$ cat config.mk
export PLATFORM = asap7
export DESIGN_NAME = booth_pp_reduce_acc_flat
export DESIGN_NICKNAME = d
export VERILOG_FILES = /design/src/rtl/booth_pkg.sv /design/src/rtl/booth_pp_reduce_acc_if.sv /design/src/rtl/booth_pp_compress.sv /design/src/rtl/booth_pp_reduce_acc.sv /design/src/flat_wrapper.sv
export SDC_FILE = /design/constraint.sdc
export NUM_CORES = 1
export LEC_CHECK = 0
export ABC_AREA = 1
export BUFFER_PORTS_ARGS = -buffer_cell BUFx4_ASAP7_75t_R
export CORE_AREA = 1 1 17.9 18.1
export CORNER = BC
export DETAILED_ROUTE_END_ITERATION = 10
export DIE_AREA = 0 0 18.9 19.1
export PLACE_DENSITY = 0.76
export SLEW_MARGIN = 20
export SYNTH_ARGS = -nofsm -noshare
export SYNTH_HDL_FRONTEND = slang
export SYNTH_SLANG_ARGS = --single-unit
export TNS_END_PERCENT = 20
$ cat constraint.sdc
# times in ps, capacitances in fF
create_clock -name clk -period 520 [get_ports clk]
set_input_delay 130 -clock clk [delete_from_list [all_inputs] [get_ports clk]]
set_output_delay 130 -clock clk [all_outputs]
set_load 5 [all_outputs]
$ cat src/rtl/booth_pkg.sv
// Shared types and constants for the Booth partial-product reduction path.
package booth_pkg;

  localparam int unsigned PP_W     = 10;
  localparam int unsigned PROD_W   = 16;
  localparam int unsigned NUM_PP   = 4;
  localparam int unsigned PP_SHIFT = 2;

  typedef logic signed [PP_W-1:0]   pp_t;
  typedef logic signed [PROD_W-1:0] prod_t;

  // Sign-extend a partial product to product width and place it at weight 4^idx.
  function automatic prod_t pp_align(input pp_t pp, input int unsigned idx);
    prod_t w_ext;
    w_ext = prod_t'(pp);
    return w_ext <<< (PP_SHIFT * idx);
  endfunction

endpackage

$ cat src/rtl/booth_pp_reduce_acc_if.sv
// Beat interface between the Booth PP generator and the reduce/accumulate stage.
interface booth_pp_reduce_acc_if #(
  parameter int unsigned ACC_W = 32
);
  import booth_pkg::*;

  logic             valid_i;
  pp_t              pp1_i;
  pp_t              pp2_i;
  pp_t              pp3_i;
  pp_t              pp4_i;
  logic             mode_i;
  logic             acc_clr_i;
  logic [ACC_W-1:0] psum_i;
  logic             valid_o;
  logic [ACC_W-1:0] psum_o;

  modport master (
    output valid_i, pp1_i, pp2_i, pp3_i, pp4_i, mode_i, acc_clr_i, psum_i,
    input  valid_o, psum_o
  );

  modport slave (
    input  valid_i, pp1_i, pp2_i, pp3_i, pp4_i, mode_i, acc_clr_i, psum_i,
    output valid_o, psum_o
  );

endinterface

$ cat src/rtl/booth_pp_compress.sv
// Combinational 4:2 carry-save compressor plus final adder: four Booth PPs -> 16-bit product.
module booth_pp_compress
  import booth_pkg::*;
(
  input  pp_t   i_pp1,
  input  pp_t   i_pp2,
  input  pp_t   i_pp3,
  input  pp_t   i_pp4,
  output prod_t o_prod_c
);

  logic [PROD_W-1:0] w_x [NUM_PP];
  logic [PROD_W-1:0] w_s1;
  logic [PROD_W-1:0] w_c1;
  logic [PROD_W-1:0] w_s2;
  logic [PROD_W-1:0] w_c2;

  assign w_x[0] = pp_align(i_pp1, 0);
  assign w_x[1] = pp_align(i_pp2, 1);
  assign w_x[2] = pp_align(i_pp3, 2);
  assign w_x[3] = pp_align(i_pp4, 3);

  // Two 3:2 layers form the 4:2 compressor; carries dropped past bit 15 are exact mod 2^16.
  always_comb begin
    w_s1 = w_x[0] ^ w_x[1] ^ w_x[2];
    w_c1 = ((w_x[0] & w_x[1]) | (w_x[0] & w_x[2]) | (w_x[1] & w_x[2])) << 1;
    w_s2 = w_s1 ^ w_c1 ^ w_x[3];
    w_c2 = ((w_s1 & w_c1) | (w_s1 & w_x[3]) | (w_c1 & w_x[3])) << 1;
  end

  assign o_prod_c = prod_t'(w_s2 + w_c2);

endmodule

$ cat src/rtl/booth_pp_reduce_acc.sv
// Two-stage pipeline: reduce Booth PPs to a product, then add to chain psum or local accumulator.
module booth_pp_reduce_acc
  import booth_pkg::*;
#(
  parameter int unsigned ACC_W = 32
) (
  input  logic                  clk,
  input  logic                  rst,
  input  logic                  stall_i,
  booth_pp_reduce_acc_if.slave  bus
);

  prod_t            w_prod;
  logic [ACC_W-1:0] w_prod_ext;
  logic [ACC_W-1:0] w_acc_nxt;
  logic [ACC_W-1:0] w_psum_nxt;
  logic             w_valid_nxt;

  logic             r_s1_valid;
  prod_t            r_s1_prod;
  logic             r_s1_mode;
  logic             r_s1_clr;
  logic             r_valid_o;
  logic [ACC_W-1:0] r_psum;
  logic [ACC_W-1:0] r_acc;

  booth_pp_compress u_compress (
    .i_pp1    (bus.pp1_i),
    .i_pp2    (bus.pp2_i),
    .i_pp3    (bus.pp3_i),
    .i_pp4    (bus.pp4_i),
    .o_prod_c (w_prod)
  );

  assign w_prod_ext = ACC_W'(r_s1_prod);

  // Stage-2 next state: chain add or accumulator update; holds when no beat is present.
  always_comb begin
    w_acc_nxt   = r_acc;
    w_psum_nxt  = r_psum;
    w_valid_nxt = 1'b0;
    if (r_s1_valid) begin
      w_valid_nxt = 1'b1;
      if (r_s1_mode) begin
        w_acc_nxt  = r_s1_clr ? w_prod_ext : r_acc + w_prod_ext;
        w_psum_nxt = w_acc_nxt;
      end else begin
        w_psum_nxt = bus.psum_i + w_prod_ext;
      end
    end
  end

  // Pipeline registers; a stall freezes every one of them.
  always_ff @(posedge clk or posedge rst) begin
    if (rst) begin
      r_s1_valid <= 1'b0;
      r_s1_prod  <= '0;
      r_s1_mode  <= 1'b0;
      r_s1_clr   <= 1'b0;
      r_valid_o  <= 1'b0;
      r_psum     <= '0;
      r_acc      <= '0;
    end else if (!stall_i) begin
      r_s1_valid <= bus.valid_i;
      r_s1_prod  <= w_prod;
      r_s1_mode  <= bus.mode_i;
      r_s1_clr   <= bus.acc_clr_i;
      r_valid_o  <= w_valid_nxt;
      r_psum     <= w_psum_nxt;
      r_acc      <= w_acc_nxt;
    end
  end

  assign bus.valid_o = r_valid_o;
  assign bus.psum_o  = r_psum;

endmodule

$ cat src/flat_wrapper.sv
// flat-port wrapper written by rule: the top's interface ports become plain ports
module booth_pp_reduce_acc_flat import booth_pkg::*;
#(
  parameter int unsigned ACC_W = 32
)
  (clk, rst, stall_i, bus_valid_i, bus_pp1_i, bus_pp2_i, bus_pp3_i, bus_pp4_i, bus_mode_i, bus_acc_clr_i, bus_psum_i, bus_valid_o, bus_psum_o);
  booth_pp_reduce_acc_if #(.ACC_W(ACC_W)) bus_i ();
  input  logic clk;
  input  logic rst;
  input  logic stall_i;
  input wire logic [$bits(bus_i.valid_i)-1:0] bus_valid_i;
  input wire logic [$bits(bus_i.pp1_i)-1:0] bus_pp1_i;
  input wire logic [$bits(bus_i.pp2_i)-1:0] bus_pp2_i;
  input wire logic [$bits(bus_i.pp3_i)-1:0] bus_pp3_i;
  input wire logic [$bits(bus_i.pp4_i)-1:0] bus_pp4_i;
  input wire logic [$bits(bus_i.mode_i)-1:0] bus_mode_i;
  input wire logic [$bits(bus_i.acc_clr_i)-1:0] bus_acc_clr_i;
  input wire logic [$bits(bus_i.psum_i)-1:0] bus_psum_i;
  output wire logic [$bits(bus_i.valid_o)-1:0] bus_valid_o;
  output wire logic [$bits(bus_i.psum_o)-1:0] bus_psum_o;
  assign bus_i.valid_i = bus_valid_i;
  assign bus_i.pp1_i = bus_pp1_i;
  assign bus_i.pp2_i = bus_pp2_i;
  assign bus_i.pp3_i = bus_pp3_i;
  assign bus_i.pp4_i = bus_pp4_i;
  assign bus_i.mode_i = bus_mode_i;
  assign bus_i.acc_clr_i = bus_acc_clr_i;
  assign bus_i.psum_i = bus_psum_i;
  assign bus_valid_o = bus_i.valid_o;
  assign bus_psum_o = bus_i.psum_o;
  booth_pp_reduce_acc #(.ACC_W(ACC_W)) u_core (.clk(clk), .rst(rst), .stall_i(stall_i), .bus(bus_i));
endmodule
==> flow_summary.toml, run 1 <==
[placement]
dp_hpwl_um = 2656
placement.io_buffers = 110
place_congestion = 0.6239
pre_cts_ws_ps = 63.44

[worst_hold_path]
hold_path_end = "u_core.r_acc[27]$_DFFE_PP0P_"
worst_hold_path.num_cells = 1
hp-start = "u_core.r_acc[27]$_DFFE_PP0P_"
hp-class = "flip-flop to flip-flop"

[timing]
maxSlewViolCount = 0
fmax_ghz = 2.474
fin_tns_setup_ps = 0
fin_crit_ps = 404.2
final-hold-violation-count = 0
min_period_over_period_pct = 77.74
grt_setup_unrepaired = "false"
timing.final.ws_setup_ps = 115.8
clock_skew_ps = 3.598
worstMarginPinSlew_ps = 195.0
setup_viol = 0
slew_headroom_pct = 39.06

[critical_path]
crit_start = "bus_pp2_i[4]"
r2r_slack_ps = 184
worstPathBufferInverterCount = 4
worstRegToRegCells = 12
r2r-start = "u_core.r_s1_prod[15]$_DFFE_PP0N_"
critPathRequiredTime_ps = 555
path_cells = "BUFx4 -> INVx1 -> FAx1 -> INVx1 -> FAx1 -> FAx1 -> INVx1 -> AO21x1 -> AND2x2 -> AO21x1 -> AO21x1 -> XOR2x2 -> AO21x1"
slowest_stage = "FAx1"
worstPathArrival_ps = 439
start_kind = "primary input"
cp_max_fo = 4
crit_family = "adder cells"
crit_type = "primary input to flip-flop"
r2r-end = "u_core.bus.psum_o[23]$_DFFE_PP0P_"
cp.depth = 13
critPathMostFrequentCell = "AO21x1"
cpPeakStageDelay_ps = 73
endpoint_kind = "flip-flop"

[yosys]
synth_area_sq_um = 155.0
yosysMostFrequentCell = "INVx1"
netlist_instances = 1336
yosysTopAreaCell = "DFFASRHQNx1"
yosys_register_bits = 84
synth_area_leaders = "DFFASRHQNx1 21%, AOI21x1 8.6%, OAI21x1 8.3%, NOR2x1 7.8%, XOR2x2 7.7%"
synth.top_cell.area_share_pct = 20.55
synth_seq_area_share_pct = 20.55
yosysWarnings = 1
async_reset_ff_share_pct = 100.0
netlist_top_cells_count = "265 x INVx1, 138 x NOR2x1, 118 x NAND2x1, 114 x AOI21x1, 110 x OAI21x1"
synth_cell_types = 43
synth_top_flop_cell = "DFFASRHQNx1"
avgSynthCellArea_sq_um = 0.1160

[drt]
route.detailed.drc = 0
ant_nets = 0
vias = 11030
firstDrtPassIters = 4
drt-wirelength-per-cell_um = 1.880
drt-vias-per-instance = 6.746
drt_iter0_drc = 172
routed_wl_um = 3074

[cts]
cts_made_buffers = 9
clock-root-buffer = "BUFx4"
holdBufCountCts = 0
cts.clk_slew.worst_paths_ps = 19
cts_tree = "done"
cts_setup_buffers = 0
cts_max_path_buffers = 2
clock_latency_ps = 50
cts.sinks = 84
ctsResizeCount = 0
htree_levels = 3

[grt]
grtUsageTotal_pct = 10.62
grt-ovfl-total = 0
grt_pass1_wl_um = 4976
grt_max_degree = 64
grt_pass1_vias = 10200

[die]
fp.dieH_um = 19.10
coreArea_sq_um = 286.6
die_w_um = 18.90
start_util_pct = 54.08
num_rows = 63
io_pins = 111
die_area_sq_um = 361.0

[cells_and_area]
fillers = 1595
syn_to_final_growth_pct = 10.60
drive_gt1_share_pct = 27.44
diodes = 0
final_nets = 1607

[flow_run]
cap_violations = 0

[run_status]
outcome = "complete, no violations"

[power_and_ir_drop]
power_density_nw_per_um2 = 18730
ir_drop_mv = 4.245
power.leakage_nw = 98.74
## worst reg2reg max path, delay by kind of cell (launching register included)
family | cells | stage delay (ps)
XOR/XNOR | 2 | 113
buffers and inverters | 4 | 70
AO/OA/AOI/OAI | 3 | 53
AND/OR/NAND/NOR | 3 | 45
flip-flops | 1 | 41
## layout make-up
| class | instances | area, sq um | share of cell area, % |
|---|---|---|---|
| Tie cell | 84 | 3.674 | 2.144 |
| Sequential cell | 84 | 31.84 | 18.58 |
| Multi-Input combinational cell | 930 | 106.0 | 61.82 |
| Clock inverter | 4 | 0.3208 | 0.1871 |
| Tap cell | 126 | 3.674 | 2.144 |
| Inverter | 276 | 12.29 | 7.171 |
| Clock buffer | 11 | 1.064 | 0.6210 |
| Timing Repair Buffer | 120 | 12.57 | 7.332 |
## registers in the layout (all words and copies together), names as in the netlist
signal              cells
u_core.r_s1_clr         1
u_core.r_acc           32
u_core.bus.psum_o      32
u_core.bus.valid_o      1
u_core.r_s1_mode        1
u_core.r_s1_prod       16
u_core.r_s1_valid       1
## stage by stage
step / cells / hold WS, ps / area [sq um] / utilization (%) / power [mW]
CTS: 1633 / 42.84 / 170.8 / 59.58 / 3.207
detailed placement: 1618 / 42.73 / 169.4 / 59.10 / 3.067
global placement: 1618 / 41.80 / 169.4 / 59.10 / 3.053
floorplan: 1419 / 40.41 / 158.6 / - / 2.814
global route: 1635 / 44.29 / 171.4 / 59.81 / 3.333
finish: 1635 / 42.73 / 171.4 / 59.81 / 3.211
## layout by cell type, fill, tap and decap left out, types with 13 or more instances in the layout
cell type,netlist,layout
NOR2x1,138,138
NAND2x1,118,118
NAND2x2,13,13
OA21x2,55,55
OAI21x1,110,110
FAx1,24,24
XOR2x2,74,74
TIEHIx1,1,84
BUFx4,0,119
AO21x1,91,91
AND2x2,47,47
XNOR2x2,45,45
DFFASRHQNx1,84,84
AOI21x1,114,114
INVx1,265,264
## logic make-up after synthesis
group	share of synthesized area, %
other cells	0.02822
xor+xnor	13.67
buf+inv	11.05
simple gates	22.41
flops	20.55
fa+ha+maj	3.754
compound gates	28.54
## layer usage
metal	global-route usage, %	wire length [um]	vias up
M6	0	2	0
M3	21.33	1491	562
M7	0	0	-
M4	2.623	305	83
M5	2.069	73	4
M1	-	-	4358
M2	25.69	1201	6023
## worst max path at each step
stage	endpoint	slack, ps
global placement	u_core.r_s1_prod[15]$_DFFE_PP0N_	69
CTS	u_core.r_s1_prod[13]$_DFFE_PP0N_	116
detailed placement	u_core.r_s1_prod[13]$_DFFE_PP0N_	63
global route	u_core.r_s1_prod[13]$_DFFE_PP0N_	105
floorplan	u_core.r_s1_prod[13]$_DFFE_PP0N_	103
finish	u_core.r_s1_prod[13]$_DFFE_PP0N_	116
## where the power goes
part	total [mW]	internal, mW	switching, mW
Combinational	2.55	1.14	1.41
Sequential	0.524	0.383	0.142
Clock	0.139	0.0509	0.0881
Total	3.21	1.57	1.64
Power figures use the tool's default switching activity.
==> run 2: changes to the inputs <==
ABC_AREA = 0   (was 1)
CORE_AREA = 1 1 16.9 17.1   (was 1 1 17.9 18.1)
DIE_AREA = 0 0 17.9 18.1   (was 0 0 18.9 19.1)
clock period = 390 ps   (was 520 ps; I/O delays follow)
==> run 2 against run 1 <==
Effect of this change:
- the run now ends with setup timing unresolved
- largest power group unchanged
- non-clock buffer count is 44 higher
- utilization rose by 2.4 points
- cell area down 8.6%
- die area fell by 10%
- flip-flop and latch count did not move
- power grew 14%
- combinational power rose by 5%
- cell count fell by 15%
- global-route usage up 0.13 points
- setup slack lost 130 ps
- largest cell class unchanged
==> flow_summary.toml, run 2 <==
[run_status]
outcome = "finished, violations left"
violations = "setup timing"

[cts]
clock_latency_ps = 54
cts_tree = "done"
cts.sinks = 84
cts.clk_slew.worst_paths_ps = 24
holdBufCountCts = 0
cts_max_path_buffers = 2
htree_levels = 3
clock-root-buffer = "BUFx4"
cts_made_buffers = 9

[yosys]
netlist_top_cells_count = "150 x INVx1, 108 x XNOR2x2, 93 x AO21x1, 84 x DFFASRHQNx1, 73 x AND2x2"
synth_area_leaders = "DFFASRHQNx1 23%, XNOR2x2 13%, AO21x1 6.0%, OA21x2 4.9%, INVx1 4.8%"
yosysMostFrequentCell = "INVx1"
synth_cell_types = 46
synth.top_cell.area_share_pct = 23.36
yosys_register_bits = 84
synth_top_flop_cell = "DFFASRHQNx1"
yosysTopAreaCell = "DFFASRHQNx1"
netlist_instances = 1086
avgSynthCellArea_sq_um = 0.1255
synth_area_sq_um = 136.3
synth_seq_area_share_pct = 23.36
yosysWarnings = 1
async_reset_ff_share_pct = 100.0

[drt]
drt-vias-per-instance = 7.314
drt-wirelength-per-cell_um = 2.064
route.detailed.drc = 0
vias = 10160
routed_wl_um = 2867
firstDrtPassIters = 4
drt_iter0_drc = 283
ant_nets = 0

[timing]
timing.final.ws_setup_ps = -16.48
min_period_over_period_pct = 104.2
final-hold-violation-count = 0
fmax_ghz = 2.460
maxSlewViolCount = 0
slew_headroom_pct = 48.58
setup_viol = 1
holdWs_ps = 40.51
fin_crit_ps = 406.5
worstMarginPinSlew_ps = 164.6
grt_setup_unrepaired = "true"
clock_skew_ps = 5.968

[die]
num_rows = 59
die_area_sq_um = 324.0
coreArea_sq_um = 252.0
start_util_pct = 54.08
io_pins = 111
die_w_um = 17.90
fp.dieH_um = 18.10

[grt]
grtUsageTotal_pct = 10.76
grt_pass1_wl_um = 4545
grt_pass1_vias = 9352
use_m3_pct = 23.26
grt-ovfl-total = 0
grt-busiest-layer = "M2"
grtUsagem2_pct = 23.56
grt_max_degree = 46
m4_usage_pct = 2.577

[flow_run]
cap_violations = 0

[placement]
dp_hpwl_um = 2240
placement.io_buffers = 110
place_inst = 1368
place_congestion = 0.6033
postPlaceCellArea_sq_um = 153.0

[critical_path]
endpoint_kind = "flip-flop"
cp_max_fo = 2
worstPathArrival_ps = 445
critPathRequiredTime_ps = 429
r2r_slack_ps = 23
crit_type = "primary input to flip-flop"
start_kind = "primary input"

[cells_and_area]
drive_gt1_share_pct = 45.00
final_common_cell = "INVx1"
fillers = 1348
multi_input_area_sq_um = 91.64
final_nets = 1368
seq_area_sq_um = 31.84
diodes = 0
mostFrequentLayoutCells = "143 x INVx1, 112 x BUFx4, 108 x XNOR2x2, 93 x AO21x1"
finalNonFillerCells = 1389
syn_to_final_growth_pct = 14.99
fin_area_sq_um = 156.7

[power_and_ir_drop]
ir_drop_mv = 9.783
power_density_nw_per_um2 = 23440
power.leakage_nw = 96.90

[worst_hold_path]
hp-class = "flip-flop to flip-flop"
-- run 2: changes by cell type in the layout (fill, tap and decap cells not counted), sizes merged, moves of 26 or more --
cell / previous run / this run
NOR2: 144 / 45
INV: 280 / 152
NAND2: 131 / 49
OAI21: 110 / 15
BUF: 131 / 173
XOR2: 80 / 38
AND3: 7 / 33
AOI21: 114 / 15
XNOR2: 51 / 112
-- run 2: worst paths after layout --
check | start | to | cells past startpoint
max | bus_pp2_i[3] | u_core.r_s1_prod[15]$_DFFE_PP0N_ | 19
min reg2reg | u_core.bus.psum_o[16]$_DFFE_PP0P_ | u_core.bus.psum_o[16]$_DFFE_PP0P_ | 1
max in group asynchronous | rst | u_core.r_acc[14]$_DFFE_PP0P_ | 3
min in group asynchronous | rst | u_core.r_acc[0]$_DFFE_PP0P_ | 2
max reg2reg | u_core.r_s1_prod[1]$_DFFE_PP0N_ | u_core.bus.psum_o[24]$_DFFE_PP0P_ | 13
min | u_core.bus.psum_o[16]$_DFFE_PP0P_ | u_core.bus.psum_o[16]$_DFFE_PP0P_ | 1
-- run 2: kinds of logic after synthesis --
group	Yosys count	share of synthesized area (%)
and+or+nand+nor	294	19.97
other	1	0.03209
adders and majority gates	46	5.712
xor gates and xnor gates	150	17.70
buffers and inverters	228	9.371
DFF	84	23.36
AOI/OAI and AO/OA	283	23.84
-- run 2: worst max-delay path, cell delays in order --
cell and delay [ps]:
BUFx12f 11, INVx8 4, FAx1 26, BUFx3 17, XNOR2x2 27, FAx1 17, INVx1 16, FAx1 19
INVx1 12, AO21x1 18, MAJx2 22, MAJx2 21, MAJx2 21, MAJx2 20, MAJx2 21, OA21x2 17
AO221x1 22, XNOR2x2 21, OA21x2 14
-- run 2: cell type report --
| type | instances | area share (%) |
|---|---|---|
| clock inverters | 7 | 1.191 |
| multi-input cells | 773 | 58.47 |
| tie cells | 84 | 2.344 |
| flip-flops and latches | 84 | 20.32 |
| clock buffers | 9 | 0.5861 |
| repair buffers | 164 | 10.52 |
| inverters | 150 | 4.373 |
| well taps | 118 | 2.196 |
-- run 2: timing repair --
action | in CTS | in global routing
resized for setup | 14 | 1
gates cloned | 0 | 0
setup buffers | 4 | 1
pin swaps | 11 | 11
setup endpoints to repair | 3 | 3
hold endpoints to repair | 0 | 0
-- run 2: report_power, final --
part	leakage, nW	internal, mW	switching [mW]
logic	85.6	1.53	1.16
registers	9.94	0.524	0.234
clock network	1.40	0.0750	0.148
-- run 2: through the flow --
step,worst slack (ps),setup TNS [ps],util [%],power [mW]
floorplan,-78.76,-165.4,-,3.119
global placement,-86.04,-295.5,60.72,3.421
detailed placement,-89.71,-311.1,60.72,3.441
CTS,-13.96,-13.96,62.14,3.670
global route,-22.66,-29.48,62.18,3.789
finish,-16.48,-16.48,62.18,3.674
-- run 2: routing by layer --
layer	wire, um	vias up	share of wire, %
M7	0	-	0
M6	0	0	0
M5	92	0	3.2
M4	252	81	8.8
M3	1493	555	52
M2	1028	5657	36
M1	-	3866	-
==> run 3: changes to the inputs <==
TNS_END_PERCENT = 50   (was 20)
==> run 3 against run 2 <==
Effect of this change:
- the flow still finishes with violations (setup timing)
- sequential share of layout area hardly changed
- highest routed layer unchanged
- combinational power barely moved
- non-clock buffer count unchanged
- global-route usage is 0.097 points lower
- via count is 0.14% lower
- clock-buffer cell count stayed put
- critical endpoint unchanged
- cell area increased by 0.10%
- first-iteration DRC count decreased by 24%
- power is essentially flat
- wire length decreased by 0.80%
- clock skew increased by 0.33 ps
- sequential power barely moved
==> flow_summary.toml, run 3 (same netlist as run 2, synthesis figures left out) <==
[cts]
cts_made_buffers = 9
cts_max_path_buffers = 2
htree_levels = 3
cts.sinks = 84
cts_tree = "done"
clock_latency_ps = 54
cts.clk_slew.worst_paths_ps = 27
clock-root-buffer = "BUFx4"
holdBufCountCts = 0

[cells_and_area]
finalNonFillerCells = 1389
mostFrequentLayoutCells = "143 x INVx1, 113 x BUFx4, 108 x XNOR2x2, 93 x AO21x1"
seq_area_sq_um = 31.84
fin_area_sq_um = 156.9
multi_input_area_sq_um = 91.65
fillers = 1365
final_common_cell = "INVx1"
final_util_pct = 62.24
drive_gt1_share_pct = 45.08
final_nets = 1368
syn_to_final_growth_pct = 15.10
diodes = 0

[drt]
firstDrtPassIters = 4
ant_nets = 0
drt-wirelength-per-cell_um = 2.048
routed_wl_um = 2844
drt_iter0_drc = 214
drt-vias-per-instance = 7.304
vias = 10150
route.detailed.drc = 0

[flow_run]
cap_violations = 0

[critical_path]
cpPeakStageDelay_ps = 44
path_cells = "BUFx12f -> INVx8 -> FAx1 -> XNOR2x2 -> FAx1 -> INVx1 -> FAx1 -> INVx1 -> AO21x1 -> MAJx2 -> MAJx2 -> MAJx2 -> MAJx2 -> MAJx2 -> OA21x2 -> AO221x1 -> XNOR2x2 -> OA21x2"
r2r_slack_ps = 24
worstPathArrival_ps = 451
crit_type = "primary input to flip-flop"
crit_family = "adder cells"
start_kind = "primary input"
critPathMostFrequentCell = "MAJx2"
endpoint_kind = "flip-flop"
critPathRequiredTime_ps = 428
worstPathBufferInverterCount = 4
cp_max_fo = 2
slowest_stage = "FAx1"

[grt]
grtUsageTotal_pct = 10.66
grt_max_degree = 42
grt_pass1_wl_um = 4512
grt-ovfl-total = 0
grt_pass1_vias = 9405

[power_and_ir_drop]
p_total_mw = 3.675
ir_drop_mv = 9.129
power_density_nw_per_um2 = 23430
power.leakage_nw = 97.11

[timing]
slew_headroom_pct = 55.93
min_period_over_period_pct = 106.0
grt_setup_unrepaired = "true"
worstMarginPinSlew_ps = 141.0
fin_crit_ps = 413.2
clock_skew_ps = 6.295
setup_viol = 3
fmax_ghz = 2.420
maxSlewViolCount = 0
final-hold-violation-count = 0
timing.final.ws_setup_ps = -23.22

[die]
coreArea_sq_um = 252.0
start_util_pct = 54.08
fp.dieH_um = 18.10
num_rows = 59
die_area_sq_um = 324.0
io_pins = 111
die_w_um = 17.90

[placement]
place_inst = 1368
place_congestion = 0.6041
postPlaceCellArea_sq_um = 153.1
dp_hpwl_um = 2223
placement.io_buffers = 110

[worst_hold_path]
hp-class = "flip-flop to flip-flop"

[run_status]
violations = "setup timing"
outcome = "finished, violations left"
-- run 3: cell type report --
type	count	area share [%]
inverters	150	4.377
multi-input cells	773	58.42
tie cells	84	2.342
repair buffers	164	10.58
clock inverters	7	1.208
clock buffers	9	0.5855
flip-flops and latches	84	20.30
well taps	118	2.193
-- run 3: worst register-to-register path, stage by stage (launching register included) --
cell	delay [ps]
DFFASRHQNx1	57
INVx1	30
FAx1	29
MAJx2	26
MAJx2	27
OR3x1	25
AO21x1	19
NAND2x1	10
AO21x2	20
AO22x1	21
XNOR2x2	26
AND2x2	14
XNOR2x2	22
OA222x2	26
-- run 3: where the power goes --
| group | switching [mW] | internal [mW] |
|---|---|---|
| sequential | 0.231 | 0.524 |
| combinational | 1.16 | 1.53 |
| clock | 0.151 | 0.0758 |
| total | 1.54 | 2.13 |
-- run 3: path summary, 6_finish.rpt --
| path | to | startpoint | cells past startpoint |
|---|---|---|---|
| worst max-delay path | u_core.r_s1_prod[15]$_DFFE_PP0N_ | bus_pp2_i[3] | 18 |
| worst min-delay path | u_core.bus.psum_o[16]$_DFFE_PP0P_ | u_core.bus.psum_o[16]$_DFFE_PP0P_ | 1 |
| worst max register to register | u_core.bus.psum_o[24]$_DFFE_PP0P_ | u_core.r_s1_prod[1]$_DFFE_PP0N_ | 13 |
| worst min register to register | u_core.bus.psum_o[16]$_DFFE_PP0P_ | u_core.bus.psum_o[16]$_DFFE_PP0P_ | 1 |
| max in group asynchronous | u_core.bus.psum_o[12]$_DFFE_PP0P_ | rst | 3 |
| min in group asynchronous | u_core.r_acc[0]$_DFFE_PP0P_ | rst | 2 |
-- run 3: what timing repair did --
action | in CTS | in global routing
setup endpoints to repair | 3 | 3
gates resized for setup | 15 | 1
pin swaps | 11 | 9
setup buffers | 3 | 2
-- run 3: per-layer routing --
metal	vias to the layer above	wire (um)	share of wire [%]	global-route usage [%]
M1	3867	-	-	-
M2	5615	997	35	23.38
M3	581	1491	52	23.30
M4	82	264	9.3	2.361
M5	0	90	3.2	2.695
M6	0	0	0	0
M7	-	0	0	0
-- run 3: through the flow --
stage	hold WS (ps)	worst slack (ps)	TNS (ps)
floorplan	37.99	-78.35	-163.9
global placement	38.99	-86.47	-287.6
detailed placement	39.90	-87.84	-292.9
CTS	40.58	-15.18	-15.18
global route	42.41	-31.75	-61.06
finish	41.25	-23.22	-37.89
